`src/rtl/serial_adder.sv`:
```
// Bit-serial WIDTH-bit adder: one full adder cell is reused LSB-first over WIDTH cycles,
// with the carry held in a register between cycles.

module full_adder (
    input  logic a,
    input  logic b,
    input  logic c_i,
    output logic s,
    output logic c_o
);
    assign s   = a ^ b ^ c_i;
    assign c_o = (a & b) | (c_i & (a ^ b));
endmodule

module serial_adder #(
    parameter int WIDTH = 8
) (
    input  logic             CLK,
    input  logic             RST_N,
    input  logic             START,
    input  logic [WIDTH-1:0] A,
    input  logic [WIDTH-1:0] B,
    input  logic             C_I,
    output logic             BUSY,
    output logic             DONE,
    output logic [WIDTH-1:0] S,
    output logic             C_O,
    output logic [1:0]       state_dbg
);
    // Handshake: START is a level request sampled only in IDLE or DONE_ST; a high
    // START at such an edge is accepted, operands are captured and BUSY rises.
    // DONE is a single-cycle pulse; S/C_O are valid from that cycle until the next
    // completion or reset.

    localparam int CW = $clog2(WIDTH) + 1;

    localparam logic [1:0] IDLE    = 2'd0;
    localparam logic [1:0] RUN     = 2'd1;
    localparam logic [1:0] DONE_ST = 2'd2;

    logic [1:0]       state;
    logic [WIDTH-1:0] a_sr;
    logic [WIDTH-1:0] b_sr;
    logic [WIDTH-1:0] sum_sr;
    logic [WIDTH-1:0] sum_next;
    logic             carry;
    logic [CW-1:0]    cnt;
    logic             fa_s;
    logic             fa_c_o;
    logic             last_bit;

    full_adder u_fa (
        .a   (a_sr[0]),
        .b   (b_sr[0]),
        .c_i (carry),
        .s   (fa_s),
        .c_o (fa_c_o)
    );

    // The new sum bit enters at the MSB so after WIDTH shifts bit 0 holds the LSB.
    generate
        if (WIDTH == 1) begin : g_w1
            assign sum_next = fa_s;
        end else begin : g_wn
            assign sum_next = {fa_s, sum_sr[WIDTH-1:1]};
        end
    endgenerate

    assign last_bit  = (cnt == CW'(WIDTH - 1));
    assign BUSY      = (state == RUN);
    assign DONE      = (state == DONE_ST);
    assign state_dbg = state;

    always_ff @(posedge CLK) begin
        if (!RST_N) begin
            state  <= IDLE;
            a_sr   <= '0;
            b_sr   <= '0;
            sum_sr <= '0;
            carry  <= 1'b0;
            cnt    <= '0;
            S      <= '0;
            C_O    <= 1'b0;
        end else begin
            case (state)
                IDLE, DONE_ST: begin
                    if (START) begin
                        a_sr  <= A;
                        b_sr  <= B;
                        carry <= C_I;
                        cnt   <= '0;
                        state <= RUN;
                    end else begin
                        state <= IDLE;
                    end
                end
                RUN: begin
                    sum_sr <= sum_next;
                    a_sr   <= a_sr >> 1;
                    b_sr   <= b_sr >> 1;
                    carry  <= fa_c_o;
                    cnt    <= cnt + 1'b1;
                    if (last_bit) begin
                        S     <= sum_next;
                        C_O   <= fa_c_o;
                        state <= DONE_ST;
                    end
                end
                default: state <= IDLE;
            endcase
        end
    end
endmodule

```
`config.mk`:
```
export PLATFORM = ihp-sg13g2
export DESIGN_NAME = serial_adder
export DESIGN_NICKNAME = d
export VERILOG_FILES = /design/src/rtl/serial_adder.sv
export SDC_FILE = /design/constraint.sdc
export NUM_CORES = 1
export LEC_CHECK = 0
export BUFFER_PORTS_ARGS = -buffer_cell sg13g2_buf_2
export CAP_MARGIN = 20
export CORE_MARGIN = 35
export CORE_UTILIZATION = 50
export CTS_CLUSTER_SIZE = 5
export DETAILED_ROUTE_END_ITERATION = 10
export PLACE_DENSITY = 0.86
export SLEW_MARGIN = 25
export SYNTH_ARGS = -nofsm -noshare
export SYNTH_HDL_FRONTEND = slang
export SYNTH_HIERARCHICAL = 1
export SYNTH_SLANG_ARGS = --single-unit
```
`constraint.sdc`:
```
create_clock -name CLK -period 0.93 [get_ports CLK]
set_input_delay 0 -clock CLK [delete_from_list [all_inputs] [get_ports CLK]]
set_output_delay 0 -clock CLK [all_outputs]
set_load 0.05 [all_outputs]
```
# After elaboration in Yosys (flattened, before gate mapping)
# Index checks and enable logic that the tools add are counted.
[word_totals]
register_bits = 40
in_bits = 20
out_inout_bits = 13
wordCells = 35
[op_classes]
n_addsub = 1
n_eq_ne = 5
muxes = 11
n_bitwise = 5
n_reduce_logical = 5
[ops]
columns = ["operator", "count"]
rows = [
  ["$pmux W8 S2", 2],
  ["$mux W8", 2],
  ["$pmux W4 S2", 1],
  ["$add A4 B1 Y4 const B", 1],
  ["$eq A4 B3 Y1 const B", 1],
  ["$mux W4", 1],
  ["$pmux W2 S2", 1],
  ["$reduce_and A2 Y1", 2],
  ["$and A1 B1 Y1", 2],
  ["$eq A2 B1 Y1 const B", 1],
  ["$eq A2 B2 Y1 const B", 1],
  ["$logic_not A2 Y1", 1],
  ["$mux W1", 2],
  ["$mux W2", 1],
  ["$ne A2 B1 Y1 const B", 1],
  ["$ne A2 B2 Y1 const B", 1],
  ["$pmux W1 S2", 1],
  ["$reduce_bool A2 Y1", 1],
  ["$reduce_or A2 Y1", 1],
  ["$xor A1 B1 Y1", 2],
  ["$or A1 B1 Y1", 1],
]

# Longest topological paths before layout
# Gate-level depths: netlist (run 1).
[depth]
depth_word = 4
ltp_mapped = 6
ltp_nobuf = 5

# Cells and area by module
# Netlist (run 1), hierarchy kept.
[by_module_without_submodules]
columns = ["module", "instances", "cells_each", "area_per_inst_um2", "seq_area_each_um2"]
rows = [
  ["serial_adder", 1, 191, 3329.3, 1910.6],
  ["full_adder", 1, 5, 52.6, 0.0],
]

# Worst setup path after synthesis (run 1)
# Ideal clock, no wire load.
[synth_path]
path_type = "flip-flop to flip-flop"
start = "register state[0], in the netlist state_dbg[0]"
end = "register a_sr[0]"
setup_time_ns = 0.121
t_arrival_ns = 1.024
required_time_ns = 0.809
path_slack_ns = -0.216
stages_incl_launch_ff = 7
period_less_slack_ns = 1.146
cell_sequence = "dfrbpq_1 -> nand2b_1 -> buf_4 -> inv_2 -> buf_1 -> nor2_1 -> nor2_1"
[synth_via]
word_cells_on_any_way = 8
cone_classes = "eq/ne: 3; mux: 1; reduce/logical: 4"
[synth_rtl]
columns = ["item", "line_no", "rtl"]
rows = [
  ["start, declared", "41", "logic [1:0] state;"],
  ["start signal, assigned", "76", "state <= IDLE;"],
  ["start signal, assigned", "92", "state <= RUN;"],
  ["start signal, assigned", "94", "state <= IDLE;"],
  ["$eq A2 B1 Y1 *", "n/a", ""],
  ["net BUSY", "24", "output logic BUSY,"],
  ["$reduce_bool A2 Y1 (no line)", "n/a", ""],
  ["$reduce_and A2 Y1 (no line)", "n/a", ""],
  ["end signal, assigned", "99", "a_sr <= a_sr >> 1;"],
  ["end, declared", "42", "logic [WIDTH-1:0] a_sr;"],
]
# The timed path passes the listed nets; every way through them passes the cells marked *.
# A chain may end at the register's enable or synchronous reset.

# Worst setup path after layout (run 1)
[layout_path]
start = "register state[1], in the netlist state_dbg[1]"
end = "register cnt[3]"
[layout_via]
elab_chain_cells = 4
word_cells_on_any_way = 8
cone_classes = "eq/ne: 3; mux: 1; reduce/logical: 4"
[layout_rtl]
columns = ["item", "line_no", "rtl"]
rows = [
  ["$eq A2 B2 Y1 / $logic_not A2 Y1 (equally long branches)", "85", "case (state)"],
  ["$reduce_or A2 Y1", "85", ""],
  ["$ne A2 B2 Y1 (no line) / $reduce_bool A2 Y1 (equally long branches)", "n/a", ""],
  ["$reduce_and A2 Y1 (no line)", "n/a", ""],
  ["end signal, assigned", "102", "cnt <= cnt + 1'b1;"],
  ["end, declared", "47", "logic [CW-1:0] cnt;"],
]
# Parallel ways exist; a longest one is shown, timed or not.

==> results of run 1 <==
layout make-up:
class	count	area, sq um	share of cell area [%]
tie	39	283	6.45
sequential	39	1910	43.6
inverter	2	12.7	0.289
timing repair buffer	63	660	15.1
clock buffer	14	167	3.80
multi-input combinational	142	1340	30.6
clock inverter	1	5.44	0.124
report_power, final:
| group | internal [mW] | total [mW] | switching [mW] |
|---|---|---|---|
| logic | 0.181 | 0.361 | 0.180 |
| clock network | 0.418 | 0.809 | 0.391 |
| registers | 2.37 | 2.40 | 0.0334 |
repair_timing:
action,in CTS,in global routing
setup buffers,1,3
hold endpoints to repair,3,0
setup endpoints to repair,1,25
hold buffers,3,0
resized for setup,2,8
stage by stage:
stage | worst slack [ns] | instance area (sq um) | TNS, ns | power (mW)
6_report | -0.00557 | 4390 | -0.0111 | 3.57
3_5_place_dp | 0.0214 | 4110 | 0 | 2.77
5_1_grt | -0.0408 | 4390 | -0.370 | 3.70
4_1_cts | 0.00143 | 4340 | 0 | 3.58
2_1_floorplan | -0.0719 | 3670 | -0.484 | 2.65
3_3_place_gp | 0.0540 | 4110 | 0 | 2.76
cells in the final DEF (no fill, tap or decap):
| cell | n |
|---|---|
| sg13g2_nor2_1 | 39 |
| sg13g2_buf_4 | 13 |
| sg13g2_tiehi | 39 |
| sg13g2_a22oi_1 | 2 |
| sg13g2_nor3_2 | 1 |
| sg13g2_nor2b_1 | 4 |
| sg13g2_xor2_1 | 1 |
| sg13g2_nand2b_1 | 10 |
| sg13g2_xnor2_1 | 2 |
| sg13g2_and2_1 | 1 |
| sg13g2_nand2_1 | 25 |
| sg13g2_dfrbpq_1 | 37 |
| sg13g2_inv_2 | 1 |
| sg13g2_buf_1 | 20 |
| sg13g2_o21ai_1 | 18 |
| sg13g2_a21oi_2 | 1 |
| sg13g2_inv_1 | 2 |
| sg13g2_dlygate4sd3_1 | 3 |
| sg13g2_nand3_1 | 1 |
| sg13g2_nand3b_1 | 1 |
| sg13g2_or2_1 | 1 |
| sg13g2_buf_8 | 5 |
| sg13g2_buf_2 | 36 |
| sg13g2_a21oi_1 | 19 |
| sg13g2_dfrbpq_2 | 2 |
| sg13g2_mux2_1 | 15 |
| sg13g2_nor3_1 | 1 |
worst register-to-register path, delay by kind of cell, from the launching register on:
family | cells | stage delay [ns]
AND/OR/NAND/NOR | 4 | 0.39
buffers and inverters | 2 | 0.25
flip-flops | 1 | 0.19
cell families after synthesis:
logic type,Yosys count
compound gates,40
xor+xnor,3
buf+inv,14
flops,39
mux,15
other cells,1
simple gates,84
layer usage:
metal / track usage (%) / part of all wire, % / vias up
Metal1: - / - / 843
Metal5: 0 / 0 / -
Metal4: 0 / 0.56 / 0
Metal2: 10.2 / 57 / 657
Metal3: 5.64 / 42 / 12
worst paths after layout:
kind / to / slack (ns) / depth (start not counted)
worst max-delay path: cnt[3]$_SDFFE_PN0P_ / -0.006 / 6
worst min-delay path: a_sr[0]$_SDFFE_PN0P_ / 0.05 / 4
worst max register to register: cnt[3]$_SDFFE_PN0P_ / -0.006 / 6
worst min register to register: S[0]$_SDFFE_PN0P_ / 0.30 / 2
flip-flops by register name, indices dropped and copies added (netlist names):
register / cells
b_sr: 8
cnt: 4
S: 8
sum_sr: 7
state_dbg: 2
C_O: 1
a_sr: 8
carry: 1
==> summary by stage, run 1 <==
Worst setup path
The arrival time at the worst endpoint is 1.06 ns. STA classifies the critical path startpoint as a register. For the worst setup path, the data required time is 1.05 ns. Grouping stages by cell kind, the critical path spends the most delay in simple AND/OR/NAND/NOR gates. In this run the critical register-to-register path is launched from state_dbg[1]$_SDFFE_PN0P_.

The maximum single-stage delay on the critical path is 0.19 ns. The largest individual stage delay along the critical path comes from the cell sg13g2_dfrbpq_2. Tracing the worst setup path back leads to its startpoint at state_dbg[1]$_SDFFE_PN0P_. Among the stages of the critical path, the cell type that occurs most often is sg13g2_buf_2. The critical path class is register to register. The worst setup path is captured at a register. Together, buffers and inverters on the worst path number 2. The critical path goes through nand2b_1 -> buf_2 -> nor3_2 -> buf_2 -> and2_1 -> or2_1. The maximum fanout along the worst path is 6.

Placed design
The congestion estimate from routability-driven global placement came to 0.498. The half-perimeter wire length of the detailed placement result is 4890 microns. The number of input and output port buffers inserted is 32. Once placement completed, the tool counted placed cells totaling 279.

Power
The power per unit of standard cell area is 814 mW/mm^2. The peak supply drop is 0.00660 V. The standby leakage power is 158 nW.

Clock tree
The TritonCTS clock tree is done. For the worst-skew pair, the clock arrives at the later sink with an insertion delay of 0.23 ns. The maximum count of clock buffers along a single path is 2. The level count of the clock H-tree is 3. The clock sink total is 39. Buffers inserted during clock tree synthesis total 9.

After clock tree synthesis, the clock-pin slew on the worst setup and hold paths is roughly 0.040 ns. CTS placed an instance of sg13g2_buf_4 at the clock tree root.

Yosys
The synthesized design contains 39 register bits. The number of distinct library cells after synthesis is 24. The commonest cells after synthesis are sg13g2_dfrbpq_1 (39), sg13g2_nor2_1 (39), sg13g2_nand2_1 (25). Summing the areas of all and, or, nand and nor instances in the mapped netlist gives between 10% and 20% of the synthesized area. The area share of xor/xnor cells in the synthesized design is 1.29%. The post-synthesis sequential area ratio is between 50% and 60%. In the synthesized netlist, the number of instances is 196. Summing the areas of all compound-gate instances in the mapped netlist gives 10.8% of the synthesized area. The most used flip-flop cell after synthesis is sg13g2_dfrbpq_1. The cell accounting for the most synthesized area is sg13g2_dfrbpq_1. Yosys printed 4 warnings. After synthesis the cells add up to 0.00338 sq mm. Ranked by total cell area, the synthesized netlist is headed by sg13g2_dfrbpq_1 (56%), sg13g2_nor2_1 (8.4%), sg13g2_mux2_1 (8.0%), sg13g2_a21oi_1 (5.4%), sg13g2_nand2_1 (5.4%). The combinational family with the most area after synthesis is simple AND/OR/NAND/NOR gates. Of the post-synthesis cell area, the dominant cell type holds 56.5%. After synthesis, the mean cell area works out to 17.3 sq um. The multiplexer share of the synthesized area is under 10%.

Route
For this run, the detailed router's first-pass iteration total came to 4. The routed wire length on Metal3 is 2710 microns. The average vias per placed instance is 5.04.

Dividing the detail-routed wire length by the instance count gives 21.3 microns. The detailed-routing wirelength on Metal2 is 3660 microns. In this run the remaining antenna-violating nets after routing total 0. The remaining design rule violation count is 0. The detailed router placed approximately 1500 vias in this run. The total wire length after detailed routing is 6400 microns. The detailed router finished its first iteration with 75 violations.

The total Metal4 wirelength after detailed routing is 36 microns.

Global routing
The wire length of the first global-routing pass is 10000 microns. Global routing finished with a remaining overflow of 0. The number of antenna violations at the first check in global routing is 0. The global-route total usage across every layer is just under 4%. The via count of the first global-routing pass was 1597.

The maximum number of pins on one net before global-route repair is 9.

Floorplan
The die covers 0.0232 sq mm. The initial utilization of the core area, before any placement, comes to between 50% and 60%. For this floorplan the total number of well-tap instances is 0. Measured along the y axis, the die boundary spans 152 microns.

The core region is approximately 0.0065 sq mm. The I/O pin count is 33. The floorplan die width is approximately 150 microns. The number of cell rows is 21.

Finish
The proportion of layout cells with a drive suffix above 1 is 19.7%. The finished layout holds 300 standard cells, fillers aside. The synthesis-to-layout area growth is 29.7%.

The final antenna diode count is 0. The filler cells instantiated in the layout total 319. At the end of the flow, the number of nets in the layout was between 300 and 400.

The fraction of the core area covered by cells at the end of the flow is 67.3%.

Hold path
The tightest min-delay check is of the input pin to register type. The beginning of the worst hold path is A[0].

Timing
For this run, the top clock speed supported by timing is between 1000 and 1500 MHz. The setup violation total in the final timing report is 2. The final number of hold-violating endpoints came to 0. The worst pin sits at a relative slew slack of 93.2%. The post-route clock skew is 0.00702 ns. Setup repair after global routing could not meet its margin everywhere.

The max-fanout violation count is 0. Hold timing on the final database bottoms out at a slack of just under 0.05 ns. Of the available clock period, the critical path in the final layout requires 101%. The final worst setup slack is -0.00557 ns.

Subtracting the final worst setup slack from the clock period gives 0.936 ns. The count of final max-slew check failures is 0. At the pin with the least slew margin, the transition time is around 0.17 ns.

Job
The number of max-capacitance violations reported is 0.

Run status
The run finished, with violations left. The checks that failed: negative setup slack.
Note: power is estimated with default switching activity, not from simulation.
==> run 2, diff against run 1 <==
--- a/config.mk
+++ b/config.mk
@@ -13,5 +13,4 @@
 export DETAILED_ROUTE_END_ITERATION = 10
 export PLACE_DENSITY = 0.86
-export SLEW_MARGIN = 25
 export SYNTH_ARGS = -nofsm -noshare
 export SYNTH_HDL_FRONTEND = slang
==> constraint.sdc (replaced) <==
create_clock -name CLK -period 0.93 [get_ports CLK]
set_input_delay 0.093 -clock CLK [delete_from_list [all_inputs] [get_ports CLK]]
set_output_delay 0.093 -clock CLK [all_outputs]
set_load 0.05 [all_outputs]
==> summary by stage, run 2 (synthesized netlist as in run 1, its figures left out) <==
Power
The standby leakage power was 161 nW (+1.7%). The peak supply drop came to 0.00529 V (-20%). The power per unit of standard cell area is 826 mW/mm^2 (+1.5%).

Worst setup path
STA classifies the critical path endpoint as a register. The maximum fanout along the worst path came to 6 (unchanged). The maximum single-stage delay on the critical path is 0.19 ns (about the same). The worst-path cell with the longest stage delay is sg13g2_dfrbpq_2. The worst setup path is launched from a register. The critical path's most frequent cell is sg13g2_buf_2. The worst setup path is of the register to register kind.

The cell depth of the worst setup path was 6 (unchanged). The arrival time at the worst endpoint was 1.02 ns (-0.04 ns). The largest delay contributor family on the critical path is simple AND/OR/NAND/NOR gates.

Traced cell by cell, the critical path runs through nand2b_2 -> buf_2 -> nor3_2 -> buf_2 -> and2_1 -> or2_1. The data required time at the worst endpoint was 1.04 ns (about the same). The number of cell instances on the worst register-to-register path is 6 (unchanged). The count of buffer and inverter cells on the critical path is 2 (unchanged).

Hold path
The class of the tightest hold or removal check is input pin to register. The worst hold path stage count is 3 (-1).

Clock tree
The level count of the clock H-tree is 3 (unchanged). The maximum count of clock buffers along a single path is 2 (unchanged). The clock sink total is 39 (unchanged). The hold buffer count at cts is 0 (-3).

The clock latency on the worst-skew pair is 0.22 ns (about the same). The TritonCTS clock tree is done. The number of CTS-inserted buffers came to 9 (unchanged).

The clock-pin slew on the worst setup and hold paths came to 0.05 ns (about the same). The buffer type at the clock tree root is sg13g2_buf_4.

Route
The detailed router's first-iteration violation count came to 65 (-13%). The average vias per placed instance was 5.09 (+0.96%). The remaining design rule violation count is 0 (unchanged).

The via count of the routed design is 1496 (-1.1%). The total wire length after detailed routing is 6390 microns (-0.19%). The antenna violation net count after detailed routing is 0 (unchanged). The number of iterations in the first detailed-routing pass is 4 (unchanged). The average wire per standard cell was 21.7 microns (+1.8%).

Timing
The final number of hold-violating endpoints came to 0 (unchanged). The time the worst path needs with I/O delays and setup is 0.913 ns (-0.0225 ns). The max-fanout violation count is 0 (unchanged).

The setup violation total in the final timing report is 0 (-2). The post-route clock skew came to 0.00430 ns (-0.00271 ns). The worst max-slew margin expressed relative to the limit is 92.5% (-0.73 points). Setup repair after global routing could not meet its margin everywhere. The total negative setup slack is 0 ns (+0.0111 ns). The worst-case hold slack is 0.0765 ns (+0.0281 ns).

The slew of the pin with the lowest slew margin was 0.188 ns (+0.0182 ns). The maximum clock frequency was 1100 MHz (+2.5%). The count of final max-slew check failures is 0 (unchanged). The part of the cycle the worst path needs is 98.2% (-2.4 points).

Floorplan
The core region area is 0.00652 sq mm (unchanged). The effective utilization at floorplan is 51.9% (unchanged). The I/O pin count came to 33 (unchanged).

The overall die area is 0.0232 sq mm (unchanged). The number of cell rows is 21 (unchanged). The tap cell count came to 0 (unchanged).

The floorplan die width came to 152 microns (unchanged). The die outline height is 152 microns (unchanged).

Placed design
The number of input and output port buffers inserted is 32 (unchanged). The number of placed instances with taps included came to 277 (-0.72%). The half-perimeter wire length of the detailed placement result came to 4870 microns (-0.43%).

The global placement routability congestion was 0.496 (-0.40%).

Job
The number of max-capacitance violations reported came to 0 (unchanged).

Finish
The number of standard cells in the final layout excluding fillers was 294 (-2.0%). The number of nets in the finished design is 309 (-2.2%). The most common cell after layout, fill and taps aside is sg13g2_tiehi. The area growth from synthesis to layout is 28.3%. The count of filler cells inserted in the layout is 316 (-0.94%). The final antenna diode count is 0 (unchanged). In the final layout, the registers with the most flip-flops are S (8), a_sr (8), b_sr (8).

The proportion of layout cells with a drive suffix above 1 came to 20.1% (+0.40 points). In the layout the commonest cells are sg13g2_tiehi (39), sg13g2_nor2_1 (38), sg13g2_dfrbpq_1 (37).

Global routing
The wire length of the first global-routing pass was 9670 microns (-3.4%). The via count of the first global-routing pass is 1571 (-1.6%). The number of antenna violations at the first check in global routing is 0 (unchanged). The overall overflow remaining after global route is 0 (unchanged).

The global-route total usage across every layer is 3.66% (-0.19 points). The maximum number of pins on one net before global-route repair came to 9 (unchanged).

Run status
The flow ran to the end, and the final reports show no timing, DRC or antenna violations.
## run 2: routing by layer
metal / vias to the layer above / global-route usage [%] / routed length (microns)
Metal1: 833 / - / -
Metal4: 0 / 0 / 88
Metal3: 14 / 5.72 / 2700
Metal2: 649 / 9.29 / 3600
Metal5: - / 0 / 0
## run 2: path summary, 6_finish.rpt
| path | startpoint | endpoint | slack [ns] |
|---|---|---|---|
| setup / recovery | state_dbg[1]$_SDFFE_PN0P_ | cnt[3]$_SDFFE_PN0P_ | 0.02 |
| hold / removal | B[7] | b_sr[7]$_SDFFE_PN0P_ | 0.08 |
| setup reg to reg | state_dbg[1]$_SDFFE_PN0P_ | cnt[3]$_SDFFE_PN0P_ | 0.02 |
| hold reg to reg | sum_sr[1]$_SDFFE_PN0P_ | sum_sr[1]$_SDFFE_PN0P_ | 0.30 |
## run 2: area by class of cell
cell class              instances  area [sq um]  share of cell area [%]
flip-flops and latches         39          1910                    44.1
multi-input cells             142          1350                    31.2
repair buffers                 56           597                    13.8
tie cells                      39           283                    6.52
clock buffers                  15           174                    4.02
inverters                       2          12.7                   0.293
clock inverters                 1          5.44                   0.125
## run 2: worst register-to-register path, stage delays in order, from the launching register on
cell and delay [ns]:
sg13g2_dfrbpq_2 0.19, sg13g2_nand2b_2 0.11, sg13g2_buf_2 0.09, sg13g2_nor3_2 0.10, sg13g2_buf_2 0.14, sg13g2_and2_1 0.10
sg13g2_or2_1 0.06
## run 2: what timing repair did
action / 4_1_cts / 5_1_grt
gates resized for setup: 7 / 11
setup buffers: 1 / 0
setup endpoints to repair: 3 / 27
hold endpoints to repair: 0 / 0
## run 2: power breakdown
group,switching (mW),internal (mW)
sequential,0.0345,2.37
clock,0.393,0.430
combinational,0.181,0.178
total,0.608,2.98
## run 2: stage by stage
| stage | power, mW | area (sq um) | util (%) | worst slack (ns) |
|---|---|---|---|---|
| final | 3.59 | 4340 | 66.6 | 0.0169 |
| after CTS | 3.59 | 4280 | 65.7 | 0.00748 |
| after global placement | 2.74 | 4060 | 62.3 | 0.0245 |
| after global routing | 3.72 | 4340 | 66.6 | -0.0379 |
| after floorplan | 2.65 | 3670 | - | -0.0719 |
| after detailed placement | 2.75 | 4060 | 62.3 | 0.00982 |
